==> config.mk <==
export PLATFORM = asap7
export DESIGN_NAME = vga_timing_decoder_flat
export DESIGN_NICKNAME = d
export VERILOG_FILES = /design/src/rtl/vga_timing_decoder_if.sv /design/src/rtl/vga_timing_decoder.sv /design/src/flat_wrapper.sv
export SDC_FILE = /design/constraint.sdc
export NUM_CORES = 1
export LEC_CHECK = 0
export BUFFER_PORTS_ARGS = -buffer_cell BUFx2_ASAP7_75t_R
export CELL_PAD_IN_SITES_DETAIL_PLACEMENT = 1
export CELL_PAD_IN_SITES_GLOBAL_PLACEMENT = 2
export CORE_UTILIZATION = 37
export CORNER = TC
export DETAILED_ROUTE_END_ITERATION = 6
export GPL_ROUTABILITY_DRIVEN = 0
export GPL_TIMING_DRIVEN = 0
export PLACE_DENSITY = 0.88
export REMOVE_ABC_BUFFERS = 1
export SYNTH_ARGS = -nofsm -noshare
export SYNTH_HDL_FRONTEND = slang
export SYNTH_SLANG_ARGS = --single-unit
export TNS_END_PERCENT = 100
==> constraint.sdc <==
# times in ps, capacitances in fF
create_clock -name clk -period 390 [get_ports clk]
set_clock_uncertainty 15 [all_clocks]
set_input_delay 19.5 -clock clk [delete_from_list [all_inputs] [get_ports clk]]
set_output_delay 19.5 -clock clk [all_outputs]
set_load 5 [all_outputs]
==> src/rtl/vga_timing_decoder_if.sv <==
// Signal bundle between a VGA stream source (master) and vga_timing_decoder (slave).
// With VGA_DECODER_STATS_EN defined it also carries frame_count and err_count.
interface vga_timing_decoder_if;
    logic       pixel_clock_pulse;
    logic       in_Hsync;
    logic       in_Vsync;
    logic [3:0] in_vgaRed;
    logic [3:0] in_vgaGreen;
    logic [3:0] in_vgaBlue;
    logic [3:0] out_vgaRed;
    logic [3:0] out_vgaGreen;
    logic [3:0] out_vgaBlue;
    logic       out_display_on;
    logic [9:0] count_h;
    logic [9:0] count_v;
    logic       frame_start;
    logic       locked;
`ifdef VGA_DECODER_STATS_EN
    logic [15:0] frame_count;
    logic [7:0]  err_count;

    modport master (
        output pixel_clock_pulse, in_Hsync, in_Vsync, in_vgaRed, in_vgaGreen, in_vgaBlue,
        input  out_vgaRed, out_vgaGreen, out_vgaBlue, out_display_on, count_h, count_v,
        input  frame_start, locked, frame_count, err_count
    );
    modport slave (
        input  pixel_clock_pulse, in_Hsync, in_Vsync, in_vgaRed, in_vgaGreen, in_vgaBlue,
        output out_vgaRed, out_vgaGreen, out_vgaBlue, out_display_on, count_h, count_v,
        output frame_start, locked, frame_count, err_count
    );
`else
    modport master (
        output pixel_clock_pulse, in_Hsync, in_Vsync, in_vgaRed, in_vgaGreen, in_vgaBlue,
        input  out_vgaRed, out_vgaGreen, out_vgaBlue, out_display_on, count_h, count_v,
        input  frame_start, locked
    );
    modport slave (
        input  pixel_clock_pulse, in_Hsync, in_Vsync, in_vgaRed, in_vgaGreen, in_vgaBlue,
        output out_vgaRed, out_vgaGreen, out_vgaBlue, out_display_on, count_h, count_v,
        output frame_start, locked
    );
`endif
endinterface

==> src/rtl/vga_timing_decoder.sv <==
// Sink-side VGA timing decoder: recovers pixel coordinates from Hsync/Vsync, checks line/frame
// lengths and locks after LOCK_FRAMES good frames. VGA_DECODER_STATS_EN adds frame/error counters.
//
// state  | meaning
// SEARCH | waiting for a Vsync leading edge to establish frame phase
// TRACK  | counting consecutive good frames toward lock
// LOCKED | timing matches; captured pixels are passed through
module vga_timing_decoder #(
    parameter int H_DISPLAY   = 640,
    parameter int H_SYNC      = 96,
    parameter int H_BACK      = 48,
    parameter int H_TOTAL     = 800,
    parameter int V_DISPLAY   = 480,
    parameter int V_SYNC      = 2,
    parameter int V_BACK      = 33,
    parameter int V_TOTAL     = 525,
    parameter int SYNC_POL    = 0,
    parameter int LOCK_FRAMES = 2
) (
    input logic                 clk,
    input logic                 reset_n,
    vga_timing_decoder_if.slave bus
);
    localparam logic        POL       = (SYNC_POL != 0);
    localparam logic [9:0]  CNT_MAX   = 10'h3ff;
    localparam logic [9:0]  H_OFF     = 10'(H_SYNC + H_BACK);
    localparam logic [9:0]  V_OFF     = 10'(V_SYNC + V_BACK);
    localparam logic [10:0] H_START   = 11'(H_SYNC + H_BACK);
    localparam logic [10:0] H_END     = 11'(H_SYNC + H_BACK + H_DISPLAY);
    localparam logic [10:0] V_START   = 11'(V_SYNC + V_BACK);
    localparam logic [10:0] V_END     = 11'(V_SYNC + V_BACK + V_DISPLAY);
    localparam logic [10:0] H_TOTAL_L = 11'(H_TOTAL);
    localparam logic [10:0] V_TOTAL_L = 11'(V_TOTAL);
    localparam logic [7:0]  LOCK_N    = 8'(LOCK_FRAMES);

    typedef enum logic [1:0] {SEARCH, TRACK, LOCKED} state_t;

    state_t      state;
    logic        hs_prev, vs_prev;
    logic [9:0]  h_cnt, v_cnt;
    logic [9:0]  h_next, v_next;
    logic [10:0] h_meas, v_meas;
    logic [7:0]  match_cnt;
    logic        line_err;
    logic        h_edge, v_edge, err_now, frame_good, drop_lock, active;

    always_comb begin
        h_edge = bus.pixel_clock_pulse && (bus.in_Hsync == POL) && (hs_prev != POL);
        v_edge = bus.pixel_clock_pulse && (bus.in_Vsync == POL) && (vs_prev != POL);
        h_meas = {1'b0, h_cnt} + 11'd1;
        v_meas = {1'b0, v_cnt} + 11'd1;
        h_next = h_cnt;
        v_next = v_cnt;
        if (bus.pixel_clock_pulse) begin
            if (h_edge)
                h_next = '0;
            else if (h_cnt != CNT_MAX)
                h_next = h_cnt + 10'd1;
            // Vsync wins when both edges land on the same pulse
            if (v_edge)
                v_next = '0;
            else if (h_edge && v_cnt != CNT_MAX)
                v_next = v_cnt + 10'd1;
        end
        err_now    = bus.pixel_clock_pulse &&
                     ((h_edge && h_meas != H_TOTAL_L) || h_next == CNT_MAX || v_next == CNT_MAX);
        frame_good = (v_meas == V_TOTAL_L) && !line_err && !err_now;
        drop_lock  = (state == LOCKED) && (err_now || (v_edge && v_meas != V_TOTAL_L));
        active     = ({1'b0, h_next} >= H_START) && ({1'b0, h_next} < H_END) &&
                     ({1'b0, v_next} >= V_START) && ({1'b0, v_next} < V_END);
    end

    assign bus.locked = (state == LOCKED);

    always_ff @(posedge clk or negedge reset_n) begin
        if (!reset_n) begin
            state              <= SEARCH;
            hs_prev            <= ~POL;
            vs_prev            <= ~POL;
            h_cnt              <= '0;
            v_cnt              <= '0;
            match_cnt          <= '0;
            line_err           <= 1'b0;
            bus.frame_start    <= 1'b0;
            bus.out_display_on <= 1'b0;
            bus.out_vgaRed     <= '0;
            bus.out_vgaGreen   <= '0;
            bus.out_vgaBlue    <= '0;
            bus.count_h        <= '0;
            bus.count_v        <= '0;
        end else begin
            bus.frame_start <= 1'b0;
            if (bus.pixel_clock_pulse) begin
                hs_prev         <= bus.in_Hsync;
                vs_prev         <= bus.in_Vsync;
                h_cnt           <= h_next;
                v_cnt           <= v_next;
                bus.frame_start <= v_edge;
                if (v_edge)
                    line_err <= 1'b0;
                else if (err_now)
                    line_err <= 1'b1;

                case (state)
                    SEARCH: begin
                        if (v_edge) begin
                            state     <= TRACK;
                            match_cnt <= '0;
                        end
                    end
                    TRACK: begin
                        if (v_edge) begin
                            if (frame_good) begin
                                if (match_cnt + 8'd1 == LOCK_N) begin
                                    state     <= LOCKED;
                                    match_cnt <= '0;
                                end else begin
                                    match_cnt <= match_cnt + 8'd1;
                                end
                            end else begin
                                match_cnt <= '0;
                            end
                        end
                    end
                    LOCKED: begin
                        if (drop_lock)
                            state <= SEARCH;
                    end
                    default: state <= SEARCH;
                endcase

                if (active && state == LOCKED) begin
                    bus.out_display_on <= 1'b1;
                    bus.out_vgaRed     <= bus.in_vgaRed;
                    bus.out_vgaGreen   <= bus.in_vgaGreen;
                    bus.out_vgaBlue    <= bus.in_vgaBlue;
                    bus.count_h        <= h_next - H_OFF;
                    bus.count_v        <= v_next - V_OFF;
                end else begin
                    bus.out_display_on <= 1'b0;
                    bus.out_vgaRed     <= '0;
                    bus.out_vgaGreen   <= '0;
                    bus.out_vgaBlue    <= '0;
                    bus.count_h        <= '0;
                    bus.count_v        <= '0;
                end
            end
        end
    end

`ifdef VGA_DECODER_STATS_EN
    always_ff @(posedge clk or negedge reset_n) begin
        if (!reset_n) begin
            bus.frame_count <= '0;
            bus.err_count   <= '0;
        end else begin
            if (v_edge)
                bus.frame_count <= bus.frame_count + 16'd1;
            if (bus.pixel_clock_pulse && drop_lock && bus.err_count != 8'hff)
                bus.err_count <= bus.err_count + 8'd1;
        end
    end
`endif
endmodule

==> src/flat_wrapper.sv <==
// flat-port wrapper written by rule: the top's interface ports become plain ports
module vga_timing_decoder_flat 
#(
    parameter int H_DISPLAY   = 640,
    parameter int H_SYNC      = 96,
    parameter int H_BACK      = 48,
    parameter int H_TOTAL     = 800,
    parameter int V_DISPLAY   = 480,
    parameter int V_SYNC      = 2,
    parameter int V_BACK      = 33,
    parameter int V_TOTAL     = 525,
    parameter int SYNC_POL    = 0,
    parameter int LOCK_FRAMES = 2
)
  (clk, reset_n, bus_pixel_clock_pulse, bus_in_Hsync, bus_in_Vsync, bus_in_vgaRed, bus_in_vgaGreen, bus_in_vgaBlue, bus_out_vgaRed, bus_out_vgaGreen, bus_out_vgaBlue, bus_out_display_on, bus_count_h, bus_count_v, bus_frame_start, bus_locked);
  vga_timing_decoder_if bus_i ();
  input logic clk;
  input logic reset_n;
  input wire logic [$bits(bus_i.pixel_clock_pulse)-1:0] bus_pixel_clock_pulse;
  input wire logic [$bits(bus_i.in_Hsync)-1:0] bus_in_Hsync;
  input wire logic [$bits(bus_i.in_Vsync)-1:0] bus_in_Vsync;
  input wire logic [$bits(bus_i.in_vgaRed)-1:0] bus_in_vgaRed;
  input wire logic [$bits(bus_i.in_vgaGreen)-1:0] bus_in_vgaGreen;
  input wire logic [$bits(bus_i.in_vgaBlue)-1:0] bus_in_vgaBlue;
  output wire logic [$bits(bus_i.out_vgaRed)-1:0] bus_out_vgaRed;
  output wire logic [$bits(bus_i.out_vgaGreen)-1:0] bus_out_vgaGreen;
  output wire logic [$bits(bus_i.out_vgaBlue)-1:0] bus_out_vgaBlue;
  output wire logic [$bits(bus_i.out_display_on)-1:0] bus_out_display_on;
  output wire logic [$bits(bus_i.count_h)-1:0] bus_count_h;
  output wire logic [$bits(bus_i.count_v)-1:0] bus_count_v;
  output wire logic [$bits(bus_i.frame_start)-1:0] bus_frame_start;
  output wire logic [$bits(bus_i.locked)-1:0] bus_locked;
  assign bus_i.pixel_clock_pulse = bus_pixel_clock_pulse;
  assign bus_i.in_Hsync = bus_in_Hsync;
  assign bus_i.in_Vsync = bus_in_Vsync;
  assign bus_i.in_vgaRed = bus_in_vgaRed;
  assign bus_i.in_vgaGreen = bus_in_vgaGreen;
  assign bus_i.in_vgaBlue = bus_in_vgaBlue;
  assign bus_out_vgaRed = bus_i.out_vgaRed;
  assign bus_out_vgaGreen = bus_i.out_vgaGreen;
  assign bus_out_vgaBlue = bus_i.out_vgaBlue;
  assign bus_out_display_on = bus_i.out_display_on;
  assign bus_count_h = bus_i.count_h;
  assign bus_count_v = bus_i.count_v;
  assign bus_frame_start = bus_i.frame_start;
  assign bus_locked = bus_i.locked;
  vga_timing_decoder #(.H_DISPLAY(H_DISPLAY), .H_SYNC(H_SYNC), .H_BACK(H_BACK), .H_TOTAL(H_TOTAL), .V_DISPLAY(V_DISPLAY), .V_SYNC(V_SYNC), .V_BACK(V_BACK), .V_TOTAL(V_TOTAL), .SYNC_POL(SYNC_POL), .LOCK_FRAMES(LOCK_FRAMES)) u_core (.clk(clk), .reset_n(reset_n), .bus(bus_i));
endmodule
==> results.json, run 1 <==
{
  "tns_ps": -344,
  "pin_count": 52,
  "ys_warn_count": 1,
  "area_growth_pct": 30.3,
  "layout_min_cycle_time_ps": 405,
  "clk_pin_slew_ps": 22,
  "power.total_w": 0.000459,
  "grt_max_degree": 67,
  "arrival_ps": 434,
  "min_path_type": "in -> reg",
  "power_leakage_nw": 71.2,
  "ys_top_cells_by_area": "DFFASRHQNx1 39%, OAI22x1 7.2%, NAND2x1 4.6%, INVx1 3.8%, AO21x1 3.0%",
  "drt_pre_antenna_iters": 4,
  "timing.final.max_slew_violations": 0,
  "clock-root-buffer": "BUFx4",
  "cp_max_fo": 6,
  "status": "finished, violations left",
  "die_w_um": 15.2,
  "synth_top_area_share": 0.385,
  "avgViaCountPerCell": 6.84,
  "end_kind": "flop",
  "syn_avg_cell_area_um2": 0.145,
  "synth-seq-area-share": 0.385,
  "failed_checks": "setup timing",
  "cap_violations": 0,
  "clockBufferDepth": 2,
  "p_per_area_mw_per_mm2": 5420,
  "drive_gt1_frac": 0.412,
  "synth_area_um2": 65.0,
  "startpoint_type": "flop",
  "clkLatencyLatePin_ps": 64,
  "hp-start": "bus_pixel_clock_pulse",
  "swShare": 0.381,
  "htreeDepth": 3,
  "ant_nets": 0,
  "power.internal_w": 0.000284,
  "cts_buffers": 9,
  "p_clk_frac": 0.290,
  "setup.worst_path.start": "u_core.h_cnt[1]",
  "drcViolationCount": 0,
  "die_area_um2": 233,
  "layout.nets": 681,
  "core-area_um2": 171,
  "crit_type": "reg -> reg",
  "vias": 5226,
  "setup_slack_ps": -14.9,
  "synth_most_common_cell": "DFFASRHQNx1",
  "yosys-top-cells-count": "66 x DFFASRHQNx1, 56 x INVx1, 34 x NAND2x1",
  "cts_tree": "built",
  "pwr-share-seq": 0.326,
  "ys_seq_elements": 66,
  "r2r_start": "u_core.h_cnt[1]",
  "setup_viol": 38,
  "pre_cts_ws_ps": -228,
  "pwr-share-comb": 0.384,
  "synth.distinct_cells": 50,
  "dieHeight_um": 15.2,
  "crit_required_ps": 419,
  "grt_pass1_vias": 5011,
  "peakVddDrop_mv": 1.75,
  "n_antenna_cell": 0,
  "hold_viol": 0,
  "maxSlewHeadroom": 0.723,
  "synth_top_flop_cell": "DFFASRHQNx1",
  "worstMarginPinSlew_ps": 88.7,
  "wl_per_cell_um": 2.11,
  "place_inst": 629,
  "grt_pass1_wl_mm": 2.50,
  "num_rows": 48,
  "clock.fmax_mhz": 2470,
  "initial_utilization": 0.380,
  "grt-ovfl-total": 0,
  "final.period_utilization": 1.04,
  "nFillCells": 1162,
  "finalNonFillerCells": 764,
  "dp_hpwl_um": 933,
  "rsz0062_at_grt": "true",
  "io_buffers": 50,
  "switchingPower_w": 0.000175,
  "yosys.area.top_type": "DFFASRHQNx1",
  "grt_usage": 0.0847,
  "async_flop_share": 1.00,
  "cts_sinks": 66,
  "netlist_instances": 447,
  "totalWireLength_mm": 1.62,
  "drt-initial-drc-count": 103
}
state kept, by name (all words and copies together), names as in the netlist:
| name | count |
|---|---|
| u_core.bus.count_h | 10 |
| u_core.h_cnt | 10 |
| u_core.v_cnt | 10 |
| u_core.bus.count_v | 9 |
| u_core.match_cnt | 8 |
| u_core.bus.out_vgaBlue | 4 |
| u_core.bus.out_vgaGreen | 4 |
| u_core.bus.out_vgaRed | 4 |
| u_core.state | 2 |
| u_core.bus.frame_start | 1 |
| u_core.bus.out_display_on | 1 |
| u_core.hs_prev | 1 |
| u_core.line_err | 1 |
| u_core.vs_prev | 1 |
worst paths after layout:
check / cells past startpoint / to / slack (ps)
max: 10 / u_core.bus.out_vgaBlue[2] / -15
min: 3 / u_core.bus.count_h[5] / 5
max reg2reg: 10 / u_core.bus.out_vgaBlue[2] / -15
min reg2reg: 1 / u_core.bus.count_h[0] / 41
max in group asynchronous: 5 / u_core.hs_prev / 304
min in group asynchronous: 5 / u_core.bus.out_vgaBlue[0] / 8
power by group through the flow:
stage / Sequential (W) / Combinational (W) / Clock, W
after global routing: 0.000151 / 0.000184 / 0.000142
after global placement: 0.000162 / 0.000126 / 0
after CTS: 0.000149 / 0.000167 / 0.000135
final: 0.000150 / 0.000176 / 0.000133
after floorplan: 0.000160 / 0.000104 / 0
after detailed placement: 0.000163 / 0.000128 / 0
layout by cell type (no fill, tap or decap), types with 8 or more instances in the layout:
master       Yosys  final
AND2x2          13     12
TIEHIx1          1     66
NOR2x1          15     14
DFFASRHQNx1     66     66
BUFx6f           9     12
OR2x2           14     14
BUFx3            3     54
INVx1           56     55
OAI22x1         32     32
OR4x1           10      8
OA21x2           8      8
AND4x1          14     14
AND3x1          16     16
OR3x1           15     15
NAND2x1         34     34
AO21x1          22     22
BUFx4            0     10
BUFx2           16    100
OAI21x1          9      9
AO211x2          7      8
layer usage:
layer	up-vias	global-route usage	routed length, um
M1	1949	-	-
M2	2984	0.183	612
M3	242	0.181	844
M4	51	0.0186	108
M5	0	0.0288	50
M6	0	0	0
M7	-	0	0
worst max-delay path: stages (launching register included):
cell and delay, ps:
DFFASRHQNx1 70, OR4x2 56, BUFx6f 25, BUFx6f 18, OR4x1 37, AO21x1 25
OA21x2 19, AO221x1 39, AO211x2 35, BUFx6f 25, OAI22x1 17
kinds of logic after synthesis:
kind of cell / after synthesis / synth area share
compound gates: 117 / 0.251
flops: 66 / 0.385
other cells: 2 / 0.00135
buf+inv: 94 / 0.0956
simple gates: 159 / 0.245
xor+xnor: 9 / 0.0222
timing repair:
item,in CTS,in global routing
hold buffers,43,5
pin swaps,21,23
resized for setup,18,5
cloned,6,0
setup buffers,52,12
endpoints found under the hold margin,22,66
setup endpoints to repair,44,42
layout make-up:
cell class                      instances  area (um2)  area share
Multi-Input combinational cell        288        34.4       0.406
Sequential cell                        66        25.0       0.296
Timing Repair Buffer                  169        15.0       0.178
Inverter                               63        2.99      0.0353
Tie cell                               67        2.93      0.0346
Tap cell                               96        2.80      0.0331
Clock buffer                           13        1.34      0.0159
Clock inverter                          2       0.146     0.00172
stage by stage:
stage | instance area, um2 | utilization | hold WS, ps
4_1_cts | 82.4 | 0.483 | 0.617
3_3_place_gp | 70.9 | 0.415 | 28.8
3_5_place_dp | 71.6 | 0.419 | 29.3
5_1_grt | 84.6 | 0.496 | 0.311
2_1_floorplan | 64.5 | - | -22.2
6_report | 84.6 | 0.496 | 5.00
Power figures use the tool's default switching activity.
==> run 2: changes to the inputs <==
==> constraint.sdc (replaced) <==
# times in ps, capacitances in fF
create_clock -name clk -period 390 [get_ports clk]
set_clock_uncertainty 15 [all_clocks]
set_input_delay 78 -clock clk [delete_from_list [all_inputs] [get_ports clk]]
set_output_delay 78 -clock clk [all_outputs]
set_load 5 [all_outputs]
==> results.json, run 2 (same netlist as run 1, synthesis figures left out) <==
{
  "maxSlewHeadroom": 0.728,
  "startpoint_type": "flop",
  "io_buffers": 50,
  "ff2ff_setup_slack_ps": -13,
  "grt_max_degree": 67,
  "crit_end": "u_core.bus.count_v[4]",
  "grt_usage": 0.0817,
  "timing.final.max_slew_violations": 0,
  "drcViolationCount": 0,
  "fin_util": 0.476,
  "power.total_w": 0.000452,
  "die_area_um2": 233,
  "grt_pass1_wl_mm": 2.42,
  "drt_pre_antenna_iters": 4,
  "peakVddDrop_mv": 1.64,
  "crit_type": "reg -> reg",
  "clock-root-buffer": "BUFx4",
  "setup_slack_ps": -12.7,
  "vias": 4909,
  "rr_endpoint": "u_core.bus.count_v[4]",
  "grt_pass1_vias": 4787,
  "ant_nets": 0,
  "cts_sinks": 66,
  "setup_viol": 35,
  "cp_max_fo": 6,
  "avgViaCountPerCell": 6.91,
  "end_kind": "flop",
  "initial_utilization": 0.380,
  "cap_violations": 0,
  "wl_per_cell_um": 2.13,
  "totalWireLength_mm": 1.51,
  "hold_viol": 0,
  "status": "finished, violations left",
  "top_regs": "u_core.bus.count_h (10), u_core.h_cnt (10), u_core.v_cnt (10)",
  "htreeDepth": 3,
  "pre_cts_ws_ps": -287,
  "layout.nets": 627,
  "nFillCells": 1099,
  "die_w_um": 15.2,
  "power_leakage_nw": 66.7,
  "layout_min_cycle_time_ps": 403,
  "cts-hold-fix-buffers": 0,
  "clk_pin_slew_ps": 21,
  "final.period_utilization": 1.03,
  "clkLatencyLatePin_ps": 64,
  "p_per_area_mw_per_mm2": 5560,
  "grt-ovfl-total": 0,
  "hold_slack_ps": 4.81,
  "dp_hpwl_um": 933,
  "crit_required_ps": 418,
  "cts_buffers": 9,
  "setup.worst_path.start": "u_core.h_cnt[1]",
  "rsz0062_at_grt": "true",
  "n_antenna_cell": 0,
  "area_growth_pct": 25.2,
  "clockBufferDepth": 2,
  "failed_checks": "setup timing",
  "drt-initial-drc-count": 107,
  "core-area_um2": 171,
  "arrival_ps": 431,
  "r2r_cells": 10,
  "drive_gt1_frac": 0.363,
  "num_rows": 48,
  "pin_count": 52,
  "r2r_start": "u_core.h_cnt[1]",
  "clock.fmax_mhz": 2480,
  "worstMarginPinSlew_ps": 86.9,
  "final_cell_mix": "66 x DFFASRHQNx1, 66 x TIEHIx1, 55 x INVx1",
  "dieHeight_um": 15.2,
  "min_path_type": "in -> async",
  "cts_tree": "built"
}
-- run 2: how the worst min path moves through the flow --
| stage | cells after the start | slack, ps | end | from |
|---|---|---|---|---|
| finish | 1 | 5 | u_core.bus.out_vgaGreen[2] | reset_n |
| detailed placement | 1 | 41 | u_core.bus.count_h[0] | u_core.bus.count_h[0] |
| global placement | 1 | 41 | u_core.bus.count_h[0] | u_core.bus.count_h[0] |
| global route | 1 | 1 | u_core.bus.out_vgaGreen[2] | reset_n |
| CTS | 3 | 15 | u_core.bus.out_vgaBlue[3] | bus_in_vgaBlue[3] |
| floorplan | 0 | 36 | u_core.hs_prev | reset_n |
-- run 2: what timing repair did --
action / 4_1_cts / 5_1_grt
resized for setup: 25 / 3
pin swaps: 22 / 8
setup endpoints to repair: 47 / 42
setup buffers: 52 / 7
cloned: 6 / 0
-- run 2: final cells by class --
type / instances / area (um2) / area share
tap: 96 / 2.80 / 0.0344
inverter: 63 / 3.24 / 0.0398
multi-input combinational: 288 / 34.7 / 0.427
tie: 67 / 2.93 / 0.0360
timing repair buffer: 115 / 11.2 / 0.137
clock inverter: 2 / 0.146 / 0.00179
clock buffer: 13 / 1.34 / 0.0165
sequential: 66 / 25.0 / 0.308
-- run 2: metrics by stage --
| stage | instances | TNS [ps] | cell area, um2 |
|---|---|---|---|
| finish | 710 | -265 | 81.3 |
| global route | 710 | -537 | 81.3 |
| CTS | 702 | -171 | 79.7 |
| detailed placement | 629 | -12128 | 71.6 |
| global placement | 627 | -24137 | 70.9 |
| floorplan | 481 | -3563 | 64.5 |
-- run 2: worst max-delay path, cell delays in order, from the launching register on --
cell and delay, ps:
DFFASRHQNx1 70, OR4x2 56, BUFx6f 25, NOR2x2 10, AO211x2 33, INVx4 8
OR4x2 45, AO221x1 39, AO211x2 35, BUFx6f 24, OAI22x1 16
-- run 2: report_power, final --
group | switching (W) | internal (W)
registers | 0.0000129 | 0.000137
logic | 0.0000887 | 0.0000805
clock network | 0.0000710 | 0.0000616
-- run 2: per-layer routing --
| metal | vias to the layer above | global-route usage | wire (um) |
|---|---|---|---|
| M7 | - | 0 | 0 |
| M3 | 253 | 0.169 | 784 |
| M2 | 2760 | 0.176 | 565 |
| M6 | 0 | 0 | 0 |
| M1 | 1841 | - | - |
| M4 | 55 | 0.0208 | 108 |
| M5 | 0 | 0.0315 | 54 |
==> run 3: changes to the inputs <==
RECOVER_POWER = 25   (was default)
==> results.json, run 3 (same netlist as run 1, synthesis figures left out) <==
{
  "power_leakage_nw": 65.9,
  "fin_area_um2": 80.8,
  "clock.fmax_mhz": 2480,
  "layout_min_cycle_time_ps": 403,
  "htreeDepth": 3,
  "final_cell_mix": "66 x DFFASRHQNx1, 66 x TIEHIx1, 55 x INVx1",
  "p_per_area_mw_per_mm2": 5570,
  "area_growth_pct": 24.4,
  "grt-ovfl-total": 0,
  "status": "finished, violations left",
  "core-area_um2": 171,
  "clockBufferDepth": 2,
  "drcViolationCount": 0,
  "hold_viol": 0,
  "final.period_utilization": 1.03,
  "num_rows": 48,
  "multiInputGateArea_um2": 34.7,
  "crit_type": "reg -> reg",
  "dieHeight_um": 15.2,
  "die_w_um": 15.2,
  "grt_pass1_vias": 4787,
  "avgViaCountPerCell": 6.97,
  "vias": 4950,
  "cp_slowest_cell": "DFFASRHQNx1",
  "min_path_type": "in -> async",
  "end_kind": "flop",
  "timing.final.max_slew_violations": 0,
  "pin_count": 52,
  "maxSlewHeadroom": 0.554,
  "dpl-instance-area_um2": 71.6,
  "cts_sinks": 66,
  "cp_max_fo": 6,
  "ff_latch_area_um2": 25.0,
  "crit_required_ps": 418,
  "clock-root-buffer": "BUFx4",
  "startpoint_type": "flop",
  "clkLatencyLatePin_ps": 64,
  "arrival_ps": 431,
  "grt_usage": 0.0817,
  "initial_utilization": 0.380,
  "die_area_um2": 233,
  "drt-initial-drc-count": 96,
  "nFillCells": 1101,
  "peakVddDrop_mv": 1.64,
  "path_delay_family": "compound AO/OA/AOI/OAI gates",
  "r2r_start": "u_core.h_cnt[1]",
  "path_buf_inv": 3,
  "r2r_cells": 10,
  "setup_viol": 36,
  "rsz0062_at_grt": "true",
  "setup_slack_ps": -13.0,
  "grt_pass1_wl_mm": 2.42,
  "cts_tree": "built",
  "rr_endpoint": "u_core.bus.count_v[4]",
  "wl_per_cell_um": 2.14,
  "n_antenna_cell": 0,
  "layout.nets": 627,
  "finalNonFillerCells": 710,
  "top_regs": "u_core.bus.count_h (10), u_core.h_cnt (10), u_core.v_cnt (10)",
  "ant_nets": 0,
  "clk_pin_slew_ps": 21,
  "crit_path_max_incr_delay_ps": 70,
  "fin_util": 0.473,
  "worstMarginPinSlew_ps": 143,
  "cap_violations": 0,
  "io_buffers": 50,
  "place_inst": 629,
  "drive_gt1_frac": 0.363,
  "ff2ff_setup_slack_ps": -13,
  "totalWireLength_mm": 1.52,
  "cts_buffers": 9,
  "path_cells": "OR4x2 > BUFx6f > NOR2x2 > AO211x2 > INVx4 > OR4x2 > AO221x1 > AO211x2 > BUFx6f > OAI22x1",
  "grt_max_degree": 67,
  "failed_checks": "setup timing",
  "dp_hpwl_um": 933,
  "cts-hold-fix-buffers": 0,
  "drt_pre_antenna_iters": 4
}
==> run 3: cell types whose count changed in the layout (fill, tap and decap cells not counted) <==
cell	delta
BUFx2	+2
BUFx16f	-2
==> run 3: metrics by stage <==
stage	setup WS (ps)	setup TNS [ps]	total power (W)	hold WS (ps)
2_1_floorplan	-94.3	-3563	0.000264	36.3
3_3_place_gp	-490	-24137	0.000289	41.2
3_5_place_dp	-287	-12128	0.000292	41.5
4_1_cts	-9.94	-171	0.000445	14.8
5_1_grt	-18.7	-537	0.000468	-3.10
6_report	-13.0	-270	0.000450	0.0630
==> run 3: worst max path at each step <==
| stage | slack, ps | cells past startpoint | startpoint | to |
|---|---|---|---|---|
| floorplan | -94 | 8 | bus_pixel_clock_pulse | u_core.bus.count_h[1] |
| global placement | -490 | 9 | bus_pixel_clock_pulse | u_core.bus.count_v[3] |
| detailed placement | -287 | 10 | bus_pixel_clock_pulse | u_core.bus.count_v[4] |
| CTS | -10 | 10 | u_core.h_cnt[0] | u_core.bus.count_v[4] |
| global route | -19 | 10 | u_core.h_cnt[1] | u_core.bus.count_v[4] |
| finish | -13 | 10 | u_core.h_cnt[1] | u_core.bus.count_v[4] |
==> run 3: cell type report <==
cell class                 count  area share
timing repair buffer         115       0.132
tap                           96      0.0346
sequential                    66       0.310
inverter                      63      0.0400
multi-input combinational    288       0.429
clock buffer                  13      0.0166
clock inverter                 2     0.00180
tie                           67      0.0363
==> run 3: report_power, final <==
part | switching [W] | internal (W) | leakage (nW)
combinational | 0.0000886 | 0.0000790 | 54.5
sequential | 0.0000129 | 0.000137 | 9.59
clock | 0.0000710 | 0.0000616 | 1.74
==> run 3: metal layers <==
metal  global-route usage  vias up  routed length (um)
M1                      -     1841                   -
M2                  0.176     2812                 564
M3                  0.169      244                 790
M4                 0.0208       53                 108
M5                 0.0315        0                  53
M6                      0        0                   0
M7                      0        -                   0
==> run 3: repair_timing <==
| action | CTS | global route |
|---|---|---|
| cloned | 6 | 0 |
| endpoints found under the hold margin | 0 | 0 |
| endpoints found under the setup margin | 47 | 42 |
| pin swaps | 22 | 8 |
| resized for setup | 25 | 3 |
| setup buffers | 52 | 7 |
